[src/rtl/result_bcd_converter.sv]
// Iterative double-dabble converter: 32-bit result -> ten BCD digits, sign and digit count.
// Optional macro BCD_SIGNED_EN treats result_in as two's complement.
module result_bcd_converter #(
  parameter int WIDTH = 32
) (
  input  logic             CLK100MHz,
  input  logic             reset,
  input  logic [WIDTH-1:0] result_in,
  input  logic             conversion_en,
  output logic             conversion_ready,
  output logic [39:0]      bcd_out,
  output logic             sign_out,
  output logic [3:0]       num_digits
);

  localparam int DIGITS = 10;

  typedef enum logic [1:0] {IDLE, SHIFT, DONE} state_t;

  state_t      state_q, state_d;
  logic [5:0]  cnt_q, cnt_d;
  logic [31:0] bin_q, bin_d;
  logic [39:0] scr_q, scr_d;
  logic        neg_q, neg_d;
  logic [39:0] bcd_q, bcd_d;
  logic        sign_q, sign_d;
  logic [3:0]  ndig_q, ndig_d;
  logic        rdy_q, rdy_d;

  logic [39:0] scr_adj;
  logic [39:0] scr_next;
  logic        in_neg;
  logic [31:0] in_mag;

  function automatic logic [39:0] add3_all(input logic [39:0] s);
    logic [39:0] r;
    r = s;
    for (int i = 0; i < DIGITS; i++) begin
      if (r[4*i +: 4] >= 4'd5) r[4*i +: 4] = r[4*i +: 4] + 4'd3;
    end
    return r;
  endfunction

  function automatic logic [3:0] count_digits(input logic [39:0] s);
    logic [3:0] n;
    n = 4'd1;
    for (int i = 0; i < DIGITS; i++) begin
      if (s[4*i +: 4] != 4'd0) n = 4'(i + 1);
    end
    return n;
  endfunction

`ifdef BCD_SIGNED_EN
  // Negating 0x80000000 yields 0x80000000, which is the correct unsigned magnitude.
  assign in_neg = result_in[31];
  assign in_mag = in_neg ? (~result_in[31:0] + 32'd1) : result_in[31:0];
`else
  assign in_neg = 1'b0;
  assign in_mag = result_in[31:0];
`endif

  assign scr_adj  = add3_all(scr_q);
  assign scr_next = {scr_adj[38:0], bin_q[31]};

  always_comb begin
    state_d = state_q;
    cnt_d   = cnt_q;
    bin_d   = bin_q;
    scr_d   = scr_q;
    neg_d   = neg_q;
    bcd_d   = bcd_q;
    sign_d  = sign_q;
    ndig_d  = ndig_q;
    rdy_d   = rdy_q;
    case (state_q)
      IDLE: begin
        rdy_d = 1'b0;
        if (conversion_en) begin
          bin_d   = in_mag;
          neg_d   = in_neg;
          scr_d   = '0;
          cnt_d   = '0;
          state_d = SHIFT;
        end
      end
      SHIFT: begin
        if (!conversion_en) begin
          state_d = IDLE;
        end else begin
          scr_d = scr_next;
          bin_d = {bin_q[30:0], 1'b0};
          cnt_d = cnt_q + 6'd1;
          if (cnt_q == 6'd31) begin
            bcd_d   = scr_next;
            sign_d  = neg_q;
            ndig_d  = count_digits(scr_next);
            state_d = DONE;
          end
        end
      end
      DONE: begin
        if (conversion_en) begin
          rdy_d = 1'b1;
        end else begin
          rdy_d   = 1'b0;
          state_d = IDLE;
        end
      end
      default: state_d = IDLE;
    endcase
  end

  always_ff @(posedge CLK100MHz) begin
    if (reset) begin
      state_q <= IDLE;
      cnt_q   <= '0;
      bin_q   <= '0;
      scr_q   <= '0;
      neg_q   <= 1'b0;
      bcd_q   <= '0;
      sign_q  <= 1'b0;
      ndig_q  <= 4'd1;
      rdy_q   <= 1'b0;
    end else begin
      state_q <= state_d;
      cnt_q   <= cnt_d;
      bin_q   <= bin_d;
      scr_q   <= scr_d;
      neg_q   <= neg_d;
      bcd_q   <= bcd_d;
      sign_q  <= sign_d;
      ndig_q  <= ndig_d;
      rdy_q   <= rdy_d;
    end
  end

  assign conversion_ready = rdy_q;
  assign bcd_out          = bcd_q;
  assign sign_out         = sign_q;
  assign num_digits       = ndig_q;

endmodule

[config.mk]
export PLATFORM = ihp-sg13g2
export DESIGN_NAME = result_bcd_converter
export DESIGN_NICKNAME = d
export VERILOG_FILES = /design/src/rtl/result_bcd_converter.sv
export SDC_FILE = /design/constraint.sdc
export NUM_CORES = 1
export LEC_CHECK = 0
export CORE_ASPECT_RATIO = 2
export CORE_MARGIN = 30
export CORE_UTILIZATION = 35
export CTS_CLUSTER_DIAMETER = 50
export DETAILED_ROUTE_END_ITERATION = 10
export DONT_BUFFER_PORTS = 1
export GPL_TIMING_DRIVEN = 0
export PLACE_DENSITY = 0.5
export RECOVER_POWER = 50
export SYNTH_ARGS = -nofsm -noshare
export SYNTH_HDL_FRONTEND = slang
export SYNTH_SLANG_ARGS = --single-unit
[constraint.sdc]
create_clock -name CLK100MHz -period 1.2 [get_ports CLK100MHz]
set_clock_uncertainty 0.1 [all_clocks]
set_input_delay 0.18 -clock CLK100MHz [delete_from_list [all_inputs] [get_ports CLK100MHz]]
set_output_delay 0.18 -clock CLK100MHz [all_outputs]
set_load 0.005 [all_outputs]
### Word level (Yosys, flattened, before mapping)

Index checks and enable logic that the tools add are counted.

* multiplexer cells: 35
* $lt $le $gt $ge: 10
* reductions and logical operators: 15
* eq/ne operators: 7
* add/subtract/negate cells: 11

Operator list (number)
* 2-to-1 mux 40 bit: 2
* one-hot mux 40 bit (2 select lines): 1
* 2-to-1 mux 4 bit: 17
* 2-to-1 mux 32 bit: 2
* one-hot mux 32 bit (2 select lines): 1
* >= comparator 4 x 3 -> 1 bit, second input constant: 10
* adder 4 x 2 -> 4 bit, second input constant: 9
* nonzero test 4 bit: 9
* 2-to-1 mux 6 bit: 2
* one-hot mux 6 bit (2 select lines): 1
* 2-to-1 mux 2 bit: 5
* AND reduction 3 bit: 3
* adder 6 x 1 -> 6 bit, second input constant: 1
* == test 6 x 5 -> 1 bit, second input constant: 1
* inequality test 2 bit, second input constant: 3
* one-hot mux 2 bit (3 select lines): 1
* nonzero test 2 bit: 2
* adder 3 x 2 -> 3 bit, second input constant: 1
* 2-to-1 mux 3 bit: 1
* inequality test 3 bit, second input constant: 1
* == test 2 x 1 -> 1 bit, second input constant: 1
* == test 2 bit, second input constant: 1
* zero test 2 bit: 1
* one-hot mux 1 bit (2 select lines): 1
* 2-to-1 mux 1 bit: 1

* register bits after elaboration: 125
* logic and storage cells: 85
* output and inout bits: 46
* bits of input ports: 35

### Longest topological paths before layout

Gate-level depths: netlist of the first run.

* depth in word-level cells: 12
* gate-level depth with buffers: 9
* mapped depth without buffers: 6

### Worst setup path after synthesis of the first run

No wires, ideal clock.

* path type: flip-flop to flip-flop
* from: register cnt_q[1]
* to: register ndig_q[1], in the netlist num_digits[1]
* library setup time: 0.136 ns
* required time: 0.964 ns
* clock period less this slack: 1.268 ns
* stages on the path, launching flop included: 8
* buffers on the path: 2
* slack: -0.068 ns
* data arrival time: 1.031 ns
* path through: dfrbpq_1 and4_1 buf_2 nand4_1 buf_4 nor4_2 nor2b_1 a221oi_1

* longest elaborated chain between the ends: 2

RTL lines
* start: declaration: RTL line 21 `logic [5:0] cnt_q, cnt_d;`
* start signal: assignment: RTL line 126 `cnt_q <= cnt_d;`
* == test 6 x 5 -> 1 bit: RTL line 93 `if (cnt_q == 6'd31) begin`
* AND reduction 3 bit (no line)
* end signal: assignment: RTL line 132 `ndig_q <= ndig_d;`
* end: declaration: RTL line 27 `logic [3:0] ndig_q, ndig_d;`

Every way passes these cells.
A chain may end at the register's enable or synchronous reset.

### Worst setup path after layout of the first run

* from: register scr_q[18]
* to: register ndig_q[0], in the netlist num_digits[0]

* longest elaborated chain between the ends: 9
* elaborated cells between the ends (all ways): 11
* those cells by class: add/sub (1); order compare (1); mux (7); reduce/logical (2)

RTL lines
* start: declaration: RTL line 23 `logic [39:0] scr_q, scr_d;`
* start signal: assignment: RTL line 128 `scr_q <= scr_d;`
* adder 4 x 2 -> 4 bit or >= comparator 4 x 3 -> 1 bit (tied branches): RTL line 39 `if (r[4*i +: 4] >= 4'd5) r[4*i +: 4] = r[4*i +: 4] + 4'd3;`
* 2-to-1 mux 4 bit *: RTL line 39
* nonzero test 4 bit: RTL line 48 `if (s[4*i +: 4] != 4'd0) n = 4'(i + 1);`
* 2-to-1 mux 4 bit: RTL line 48
* 2-to-1 mux 4 bit * (5 in series): RTL line 48

Every way passes the cells marked *; elsewhere a longest branch is shown, timed or not.

==> run metrics, run 1 <==
max-fanout violation count 1; commonest non-fill, non-tap cell in the layout nor2_1; Synth top area share 51.1%; Crit Path Max Fanout 8; Final Max Slew Viols 0; CTS Buf Count 49; clock-pin slew on the worst setup and hold paths 0.02 ns; Startpoint Class flip-flop; num ports 81; status complete, but fails checks; ant diodes 0; core box area 34100 um^2; Starting Density 35.2%; Rel. slew slack 86.5%; P&R area growth vs syn 43.4%; Tightest Pin Transition 0.339 ns; Setup crit end kind flip-flop; CTS tree done; final instance area 17200 um^2; Initial DRC Count 378; vias in the first global route 5804; die area 61400 um^2; Congestion Overflow GR 0; FF+latch count, synth 125; Worst Path Arrival 1.47 ns; standby leakage power 1180 nW; dpl cell area 13300 um^2; # H-tree levels 5; share of cells above drive strength 1 23.0%; Tcrit/Tclk final 111%; mux cell area share after synthesis 6.06%; Seq/Total Area, Yosys 51.1%; GP Congestion 0.521; first-pass GRT wire length 43.9 mm; HP Class input port to flip-flop; WHS 0.104 ns; TritonRoute pass-1 iters 4; Final Hold Fails 0; ranking of synthesized cells by area dfrbpq_1 (51%), nor2_1 (8.8%), mux2_1 (6.1%), nand2_1 (5.4%), buf_1 (4.5%); total of max-cap violations 0; Synth Cell Area 12000 um^2; largest net degree at the start of global routing 17; worst skew pair latency 0.37 ns; CP Class flip-flop to flip-flop; row count 69; via count 5957; Compound-Gate Fraction of Synth Area 13.3%; failing checks fanout limit, setup timing; HPWL Detailed 22.0 mm; Tapcells 0; Place WS -0.714 ns; post-route ant nets 0; fmax 751 MHz; XOR/XNOR share of the synthesized area 1.09%; clock sinks 125; antenna violations before repair 0; Die X 191 um; synthesized area per cell 15.7 um^2; post-layout net count 1093; chip height 322 um; Pwr per Cell Area 692 nW/um^2; final wirelength 29.7 mm; Port Buf Inserts 0; simple-gate portion of the synthesized area 22.5%; RSZ-0062 raised after global routing yes; Worst Path Required 1.34 ns; minimum clock period 1.33 ns; Final WS setup -0.132 ns; Syn Inst Count 764; WL per Instance 27.9 um; most frequent cells in the layout nor2_1 (131), tiehi (125), dfrbpq_1 (113); Yosys warnings 1; worst vdd ir 9.06 mV; Clock Path Buffers 3; via density per instance 5.60; largest family of logic cells by synthesized area simple AND/OR/NAND/NOR gates; root buffer cell buf_8; final setup vio count 45; count of cell types in the netlist 33; GRT Total Usage 6.54%; Synth area leader dfrbpq_1; drc violations 0
[per-layer routing]
layer / up-vias / GRT usage (%) / wire, um
Metal4: 0 / 0 / 1120
Metal2: 2673 / 18.6 / 17500
Metal3: 113 / 8.66 / 11100
Metal1: 3171 / - / -
Metal5: - / 0 / 0
[Yosys cell counts, drive strengths merged]
cell type  instances
a21o              14
a21oi             52
a221oi             2
a22oi             49
and2               9
and3               1
and4               1
buf               83
dfrbpq           125
inv                8
mux2              40
nand2             89
nand2b             8
nand3             12
nand3b             3
nand4              1
nor2             146
nor2b              8
nor3              49
nor4               2
o21ai             42
or2                7
or3                1
or4                1
tiehi              1
tielo              1
xnor2              9
[final timing paths]
path | from | to | slack [ns] | cells past startpoint
min | reset | num_digits[1]$_SDFFE_PP0P_ | 0.10 | 3
max reg2reg | scr_q[18]$_SDFFE_PP0P_ | num_digits[0]$_SDFFE_PP1P_ | -0.13 | 8
min reg2reg | bin_q[0]$_SDFFE_PP0P_ | bin_q[0]$_SDFFE_PP0P_ | 0.20 | 2
max | scr_q[18]$_SDFFE_PP0P_ | num_digits[0]$_SDFFE_PP1P_ | -0.13 | 8
[power by group]
| group | switching (mW) | internal [mW] |
|---|---|---|
| sequential | 0.0269 | 5.73 |
| clock | 1.60 | 3.99 |
| combinational | 0.277 | 0.267 |
[per-stage QoR]
| stage | std cells | TNS (ns) | total power, mW | utilization, % |
|---|---|---|---|---|
| floorplan | 888 | 0 | 6.04 | - |
| global placement | 888 | -20.62 | 6.13 | 37.9 |
| detailed placement | 938 | -54.62 | 6.17 | 38.9 |
| CTS | 1055 | -3.39 | 11.9 | 49.0 |
| global route | 1063 | -5.21 | 12.2 | 50.4 |
| finish | 1063 | -3.01 | 11.9 | 50.4 |
[critical path, stage by stage, from the launching register on]
cell	delay [ns]
dfrbpq_1	0.16
buf_1	0.09
buf_8	0.09
o21ai_1	0.06
xnor2_1	0.17
nor3_2	0.10
and2_1	0.08
a221oi_1	0.25
o21ai_1	0.10
[area by class of cell]
| type | instances | area, um^2 |
|---|---|---|
| tie | 126 | 914 |
| clock inverter | 3 | 16.3 |
| sequential | 125 | 6150 |
| clock buffer | 53 | 1530 |
| inverter | 8 | 43.5 |
| multi-input combinational | 546 | 5630 |
| buffer | 65 | 791 |
| timing repair buffer | 137 | 2110 |
| fill | 1960 | 16900 |
[logic make-up after synthesis]
logic type	after synthesis
AOI/OAI and AO/OA	159
xor gates and xnor gates	9
buffers and inverters	91
DFF	125
muxes	40
other	2
and+or+nand+nor	338
[state kept, by name, summed over array words and instances, names as in the netlist]
register          flops
bcd_out              40
scr_q                40
bin_q                32
cnt_q                 6
num_digits            4
state_q               2
conversion_ready      1
[repair_timing]
| item | 4_1_cts | 5_1_grt |
|---|---|---|
| endpoints found under the hold margin | 35 | 0 |
| setup buffers | 42 | 20 |
| hold buffers | 34 | 0 |
| pin swaps | 45 | 25 |
| setup endpoints to repair | 120 | 113 |
| gates resized for setup | 188 | 78 |
No activity file was read; power rests on OpenSTA's default activity.
==> inputs of run 2 (changes only) <==
Settings changed: ABC_AREA from default to 1.
==> run 2 against run 1 <==
- the flow still finishes with violations (fanout limit, setup timing)
- flip-flop and latch count stayed put
- wire length unchanged
- total power decreased by 0.36%
- non-clock buffer count is 1 lower
- first-iteration DRC count shrank 41%
- via count is 0.20% lower
- design area hardly changed
- sequential share of layout area is essentially flat
- utilization rose by 2.8 points
- combinational power down 5.3%
- global-route usage up 0.094 points
==> run metrics, run 2 <==
Synth area leader dfrbpq_1 (unchanged); GRT Total Usage 6.64% (was 6.54%); Initial DRC Count 223 (was 378); Startpoint Class flip-flop (unchanged); total of max-cap violations 0 (unchanged); final wirelength 29.7 mm (unchanged); TritonRoute pass-1 iters 5 (was 4); row count 67 (was 69); vias in the first global route 5716 (was 5804); count of cell types in the netlist 28 (was 33); Pwr per Cell Area 690 nW/um^2 (was 692 nW/um^2); Tapcells 0 (unchanged); Congestion Overflow GR 0 (unchanged); Place WS -0.987 ns (was -0.714 ns); Reg2Reg Capture Point num_digits[2]$_SDFFE_PP0P_ (was num_digits[0]$_SDFFE_PP1P_); clock sinks 125 (unchanged); WL per Instance 27.1 um (was 27.9 um); worst vdd ir 7.65 mV (was 9.06 mV); Metal4 routed wirelength 833 um (was 1.12 mm); Final WS setup -0.213 ns (was -0.132 ns); standby leakage power 1080 nW (was 1180 nW); Final Hold Fails 0 (unchanged); Port Buf Inserts 0 (unchanged); largest net degree at the start of global routing 17 (unchanged); antenna violations before repair 0 (unchanged); num ports 81 (unchanged); crit path from cnt_q[2]$_SDFFE_PP0P_ (was scr_q[18]$_SDFFE_PP0P_); Rel. slew slack 89.6% (was 86.5%); Synth top area share 53.7% (was 51.1%); fmax 708 MHz (was 751 MHz); Seq/Total Area, Yosys 53.7% (was 51.1%); max-fanout violation count 2 (was 1); CP top delay family simple AND/OR/NAND/NOR gates (was compound AO/OA/AOI/OAI gates); commonest non-fill, non-tap cell in the layout tiehi (was nor2_1); synthesized area per cell 14.9 um^2 (was 15.7 um^2); setup TNS -7.90 ns (was -3.01 ns); slowest cell on the critical path dfrbpq_1 (was a221oi_1); GP Congestion 0.503 (was 0.521); failing checks fanout limit, setup timing (unchanged); FF+latch count, synth 125 (unchanged); worst reg2reg path depth 11 (was 8); Syn Inst Count 766 (was 764); Die X 188 um (was 191 um); Yosys warnings 1 (unchanged); clock-pin slew on the worst setup and hold paths 0.02 ns (about the same); DRT Metal2 WL 17.4 mm (was 17.5 mm); WP buf/inv 2 (unchanged); minimum clock period 1.41 ns (was 1.33 ns); CP Class flip-flop to flip-flop (unchanged); chip height 315 um (was 322 um); R2R Setup Slk -0.21 ns (was -0.13 ns); Worst Path Required 1.34 ns (about the same); Tightest Pin Transition 0.260 ns (was 0.339 ns); HPWL Detailed 21.7 mm (was 22.0 mm); status complete, but fails checks (unchanged); CP Depth 11 (was 8); Fillers 1806 (was 1960); first-pass GRT wire length 43.0 mm (was 43.9 mm); Starting Density 35.4% (was 35.2%); via count 5945 (was 5957); Main synth FF type dfrbpq_1 (unchanged); RR Startpoint cnt_q[2]$_SDFFE_PP0P_ (was scr_q[18]$_SDFFE_PP0P_); ranking of synthesized cells by area dfrbpq_1 (54%), nand2_1 (10%), a21oi_1 (7.9%), o21ai_1 (6.0%), nor2_1 (4.6%) (was dfrbpq_1 (51%), nor2_1 (8.8%), mux2_1 (6.1%), nand2_1 (5.4%), buf_1 (4.5%)); Crit Path Max Fanout 3 (was 8); CTS tree done (unchanged); Setup crit end num_digits[2]$_SDFFE_PP0P_ (was num_digits[0]$_SDFFE_PP1P_); Final Max Slew Viols 0 (unchanged); RSZ-0062 raised after global routing yes (unchanged); Setup crit end kind flip-flop (unchanged); core box area 32200 um^2 (was 34100 um^2); worst-path cell chain inv_1 > nor2_2 > nand2_2 > nor2b_2 > nand2b_2 > nor3_2 > buf_2 > nand3_1 > nor2_2 > nand2_2 > a21oi_2 (was buf_1 > buf_8 > o21ai_1 > xnor2_1 > nor3_2 > and2_1 > a221oi_1 > o21ai_1); ant diodes 0 (unchanged); via density per instance 5.42 (was 5.60); post-layout net count 1130 (was 1093); drc violations 0 (unchanged); post-route ant nets 0 (unchanged); Worst Path Arrival 1.55 ns (was 1.47 ns); # H-tree levels 5 (unchanged); top cells by count, synth nand2_1 (164), dfrbpq_1 (125), a21oi_1 (99) (was nor2_1 (145), dfrbpq_1 (125), nand2_1 (89)); CTS Buf Count 49 (unchanged); final setup vio count 63 (was 45); most common cell in the netlist nand2_1 (was nor2_1); most frequent cells in the layout tiehi (125), nand2_1 (123), dfrbpq_1 (112) (was nor2_1 (131), tiehi (125), dfrbpq_1 (113)); crit-path max cell delay 0.19 ns (was 0.25 ns); HP Class input port to flip-flop (unchanged); origin of the worst min-delay path reset (unchanged); root buffer cell buf_8 (unchanged); P&R area growth vs syn 50.4% (was 43.4%); Metal3 wire length 11.5 mm (was 11.1 mm); Tcrit/Tclk final 118% (was 111%); worst skew pair latency 0.37 ns (about the same); die area 59200 um^2 (was 61400 um^2); Synth Cell Area 11400 um^2 (was 12000 um^2); Clock Path Buffers 3 (unchanged); share of cells above drive strength 1 23.2% (was 23.0%)
==> run 2: metal layers <==
| metal | GRT usage (%) | up-vias | share of wire [%] |
|---|---|---|---|
| Metal1 | - | 3154 | - |
| Metal2 | 18.7 | 2680 | 59 |
| Metal3 | 8.86 | 111 | 39 |
| Metal4 | 0.288 | 0 | 2.8 |
| Metal5 | 0 | - | 0 |
==> run 2: worst min path at each step <==
| stage | cells after the start | end |
|---|---|---|
| after detailed placement | 2 | cnt_q[5]$_SDFFE_PP0P_ |
| after global placement | 2 | cnt_q[5]$_SDFFE_PP0P_ |
| after global routing | 4 | cnt_q[2]$_SDFFE_PP0P_ |
| after floorplan | 2 | bcd_out[12]$_SDFFE_PP0P_ |
| after CTS | 4 | cnt_q[2]$_SDFFE_PP0P_ |
| final | 4 | cnt_q[2]$_SDFFE_PP0P_ |
==> run 2: stage by stage <==
step           util (%)  power [mW]  area [um^2]  instances  hold WS, ns
6_report           53.3        11.9        17200       1096       0.0487
5_1_grt            53.3        12.2        17200       1096       0.0289
4_1_cts            51.0        11.9        16400       1068      0.00113
3_5_place_dp       39.3        6.12        12700        932        0.193
3_3_place_gp       38.3        6.09        12300        890        0.192
2_1_floorplan         -        6.00        12300        890        0.173
==> run 2: what timing repair did <==
action,CTS,global route
resized for setup,201,91
endpoints found under the hold margin,36,0
setup buffers,53,50
endpoints found under the setup margin,123,119
hold buffers,34,0
pin swaps,38,44
==> run 2: cell families after synthesis <==
family,count (synthesis),share of synthesized area [%]
compound gates,205,17.6
xor+xnor,19,2.42
buf+inv,134,7.28
flops,125,53.7
other cells,2,0.127
simple gates,281,18.9
==> run 2: cell type report <==
| type | count | area [um^2] | share of cell area [%] |
|---|---|---|---|
| multi-input combinational | 505 | 4880 | 28.4 |
| inverter | 87 | 535 | 3.12 |
| timing repair buffer | 155 | 2370 | 13.8 |
| sequential | 125 | 6150 | 35.8 |
| buffer | 46 | 800 | 4.66 |
| tie | 126 | 914 | 5.33 |
| clock buffer | 49 | 1500 | 8.76 |
| clock inverter | 3 | 16.3 | 0.0951 |
==> run 2: worst reg2reg max path, stage delays in order, from the launching register on <==
cell and delay [ns]:
dfrbpq_1 0.19, inv_1 0.06, nor2_2 0.08, nand2_2 0.06
nor2b_2 0.07, nand2b_2 0.08, nor3_2 0.13, buf_2 0.11
nand3_1 0.11, nor2_2 0.12, nand2_2 0.10, a21oi_2 0.07
==> run 2: power breakdown <==
part	switching, mW	internal [mW]
Sequential	0.0277	5.74
Combinational	0.278	0.237
Clock	1.62	3.95
Total	1.92	9.93
==> inputs of run 3 (changes only) <==
Settings changed: CORE_UTILIZATION 35 to 52, CTS_CLUSTER_DIAMETER 50 to 30, GPL_TIMING_DRIVEN 0 to default, PLACE_DENSITY 0.5 to 0.71.
==> run 3 against run 2 <==
- the flow finishes with violations (hold timing, fanout limit, setup timing)
- largest cell class unchanged
- sequential power is essentially flat
- combinational power fell by 25%
- via count grew 7.0%
- critical path type unchanged
- utilization increased by 22 points
- fmax grew 3.8%
- first-iteration DRC count rose by 120%
==> run metrics, run 3 (synthesis gave the netlist of run 2 again) <==
num ports 81 (unchanged); total of max-cap violations 0 (unchanged); Final WS setup -0.162 ns (was -0.213 ns); CTS Buf Count 49 (unchanged); # H-tree levels 5 (unchanged); fmax 734 MHz (was 708 MHz); root buffer cell buf_8 (unchanged); drc violations 0 (unchanged); clock-pin slew on the worst setup and hold paths 0.02 ns (about the same); worst vdd ir 11.1 mV (was 7.65 mV); first-pass GRT wire length 41.2 mm (was 43.0 mm); largest net degree at the start of global routing 76 (was 17); worst skew pair latency 0.37 ns (about the same); Worst Path Required 1.33 ns (was 1.34 ns); commonest non-fill, non-tap cell in the layout tiehi (unchanged); GP Congestion 0.514 (was 0.503); Hold Buf Count CTS 31 (was 34); standby leakage power 474 nW (was 1080 nW); Tapcells 0 (unchanged); Worst Path Arrival 1.50 ns (was 1.55 ns); area of the multi-input gates 4890 um^2 (was 4880 um^2); Die X 165 um (was 188 um); die area 44400 um^2 (was 59200 um^2); Final Hold Fails 77 (was 0); Fillers 866 (was 1806); failing checks hold timing, fanout limit, setup timing (was fanout limit, setup timing); HP Class input port to flip-flop (unchanged); ant diodes 0 (unchanged); minimum clock period 1.36 ns (was 1.41 ns); RSZ-0062 raised after global routing yes (unchanged); Clock Path Buffers 3 (unchanged); Util after Layout 75.4% (was 53.3%); WHS -0.211 ns (was 0.0487 ns); clock sinks 125 (unchanged); row count 55 (was 67); post-route ant nets 0 (unchanged); Starting Density 52.7% (was 35.4%); WL per Instance 25.5 um (was 27.1 um); Pwr per Cell Area 716 nW/um^2 (was 690 nW/um^2); CP Class flip-flop to flip-flop (unchanged); post-layout net count 1133 (was 1130); Tcrit/Tclk final 113% (was 118%); Final Max Slew Viols 0 (unchanged); share of cells above drive strength 1 20.3% (was 23.2%); core box area 21700 um^2 (was 32200 um^2); final wirelength 28.0 mm (was 29.7 mm); Initial DRC Count 493 (was 223); P&R area growth vs syn 43.0% (was 50.4%); Port Buf Inserts 0 (unchanged); most frequent cells in the layout tiehi (125), buf_1 (122), dfrbpq_1 (120) (was tiehi (125), nand2_1 (123), dfrbpq_1 (112)); via count 6361 (was 5945); via density per instance 5.79 (was 5.42); CTS tree done (unchanged); Reg area 6130 um^2 (was 6150 um^2); Setup crit end kind flip-flop (unchanged); final setup vio count 46 (was 63); max-fanout violation count 1 (was 2); HPWL Detailed 19.2 mm (was 21.7 mm); chip height 270 um (was 315 um); Tightest Pin Transition 0.198 ns (was 0.260 ns); GRT Total Usage 8.17% (was 6.64%); status complete, but fails checks (unchanged); Rel. slew slack 92.1% (was 89.6%); Place WS -0.148 ns (was -0.987 ns); Crit Path Max Fanout 8 (was 3); Congestion Overflow GR 0 (unchanged); Startpoint Class flip-flop (unchanged); TritonRoute pass-1 iters 5 (unchanged); vias in the first global route 6052 (was 5716); antenna violations before repair 0 (unchanged)
==> run 3: worst paths after layout <==
kind	depth (start not counted)	to	start	slack [ns]
worst max-delay path	12	bcd_out[7]$_SDFFE_PP0P_	cnt_q[0]$_SDFFE_PP0P_	-0.16
worst min-delay path	1	state_q[1]$_SDFFE_PP0P_	reset	-0.21
worst max register to register	12	bcd_out[7]$_SDFFE_PP0P_	cnt_q[0]$_SDFFE_PP0P_	-0.16
worst min register to register	2	scr_q[18]$_SDFFE_PP0P_	scr_q[18]$_SDFFE_PP0P_	0.20
==> run 3: per-layer routing <==
| layer | wire, um | GRT usage [%] | part of all wire [%] | up-vias |
|---|---|---|---|---|
| Metal1 | - | - | - | 3148 |
| Metal2 | 15600 | 22.3 | 56 | 2909 |
| Metal3 | 10600 | 11.0 | 38 | 297 |
| Metal4 | 1760 | 0.491 | 6.3 | 7 |
| Metal5 | 14 | 0 | 0.050 | - |
==> run 3: where the power goes <==
| part | switching (mW) | internal (mW) |
|---|---|---|
| Sequential | 0.0314 | 5.74 |
| Clock | 1.59 | 3.95 |
| Combinational | 0.227 | 0.159 |
| Total | 1.85 | 9.85 |
==> run 3: cell type report <==
class                           count  area share, %
Sequential cell                   125           37.6
Multi-Input combinational cell    505           30.0
Timing Repair Buffer              204           14.5
Clock buffer                       49           9.22
Tie cell                          126           5.60
Inverter                           87           3.04
Clock inverter                      3          0.100
==> run 3: timing repair <==
item | 4_1_cts | 5_1_grt
gates resized for setup | 73 | 86
setup endpoints to repair | 44 | 107
setup buffers | 17 | 16
hold endpoints to repair | 107 | 77
pin swaps | 16 | 36
==> run 3: through the flow <==
| step | instances | TNS (ns) | hold slack (ns) | cell area (um^2) | power, mW |
|---|---|---|---|---|---|
| detailed placement | 989 | -3.76 | 0.195 | 13300 | 6.09 |
| global placement | 989 | -1.68 | 0.190 | 13300 | 6.08 |
| CTS | 1089 | -2.58 | -0.189 | 15800 | 11.7 |
| floorplan | 890 | -0.323 | 0.173 | 12300 | 6.00 |
| global route | 1099 | -9.85 | -0.185 | 16300 | 11.9 |
| finish | 1099 | -5.68 | -0.211 | 16300 | 11.7 |
==> run 3: critical path, cell delays in order, from the launching register on <==
cell and delay [ns]:
dfrbpq_2 0.18, nand2_2 0.07, nor2_2 0.09, nand2_2 0.07, nor2b_2 0.07, nand2b_2 0.08
buf_2 0.09, inv_2 0.03, nand2_2 0.11, inv_8 0.09, buf_16 0.10, nand2_2 0.07
a21oi_2 0.10
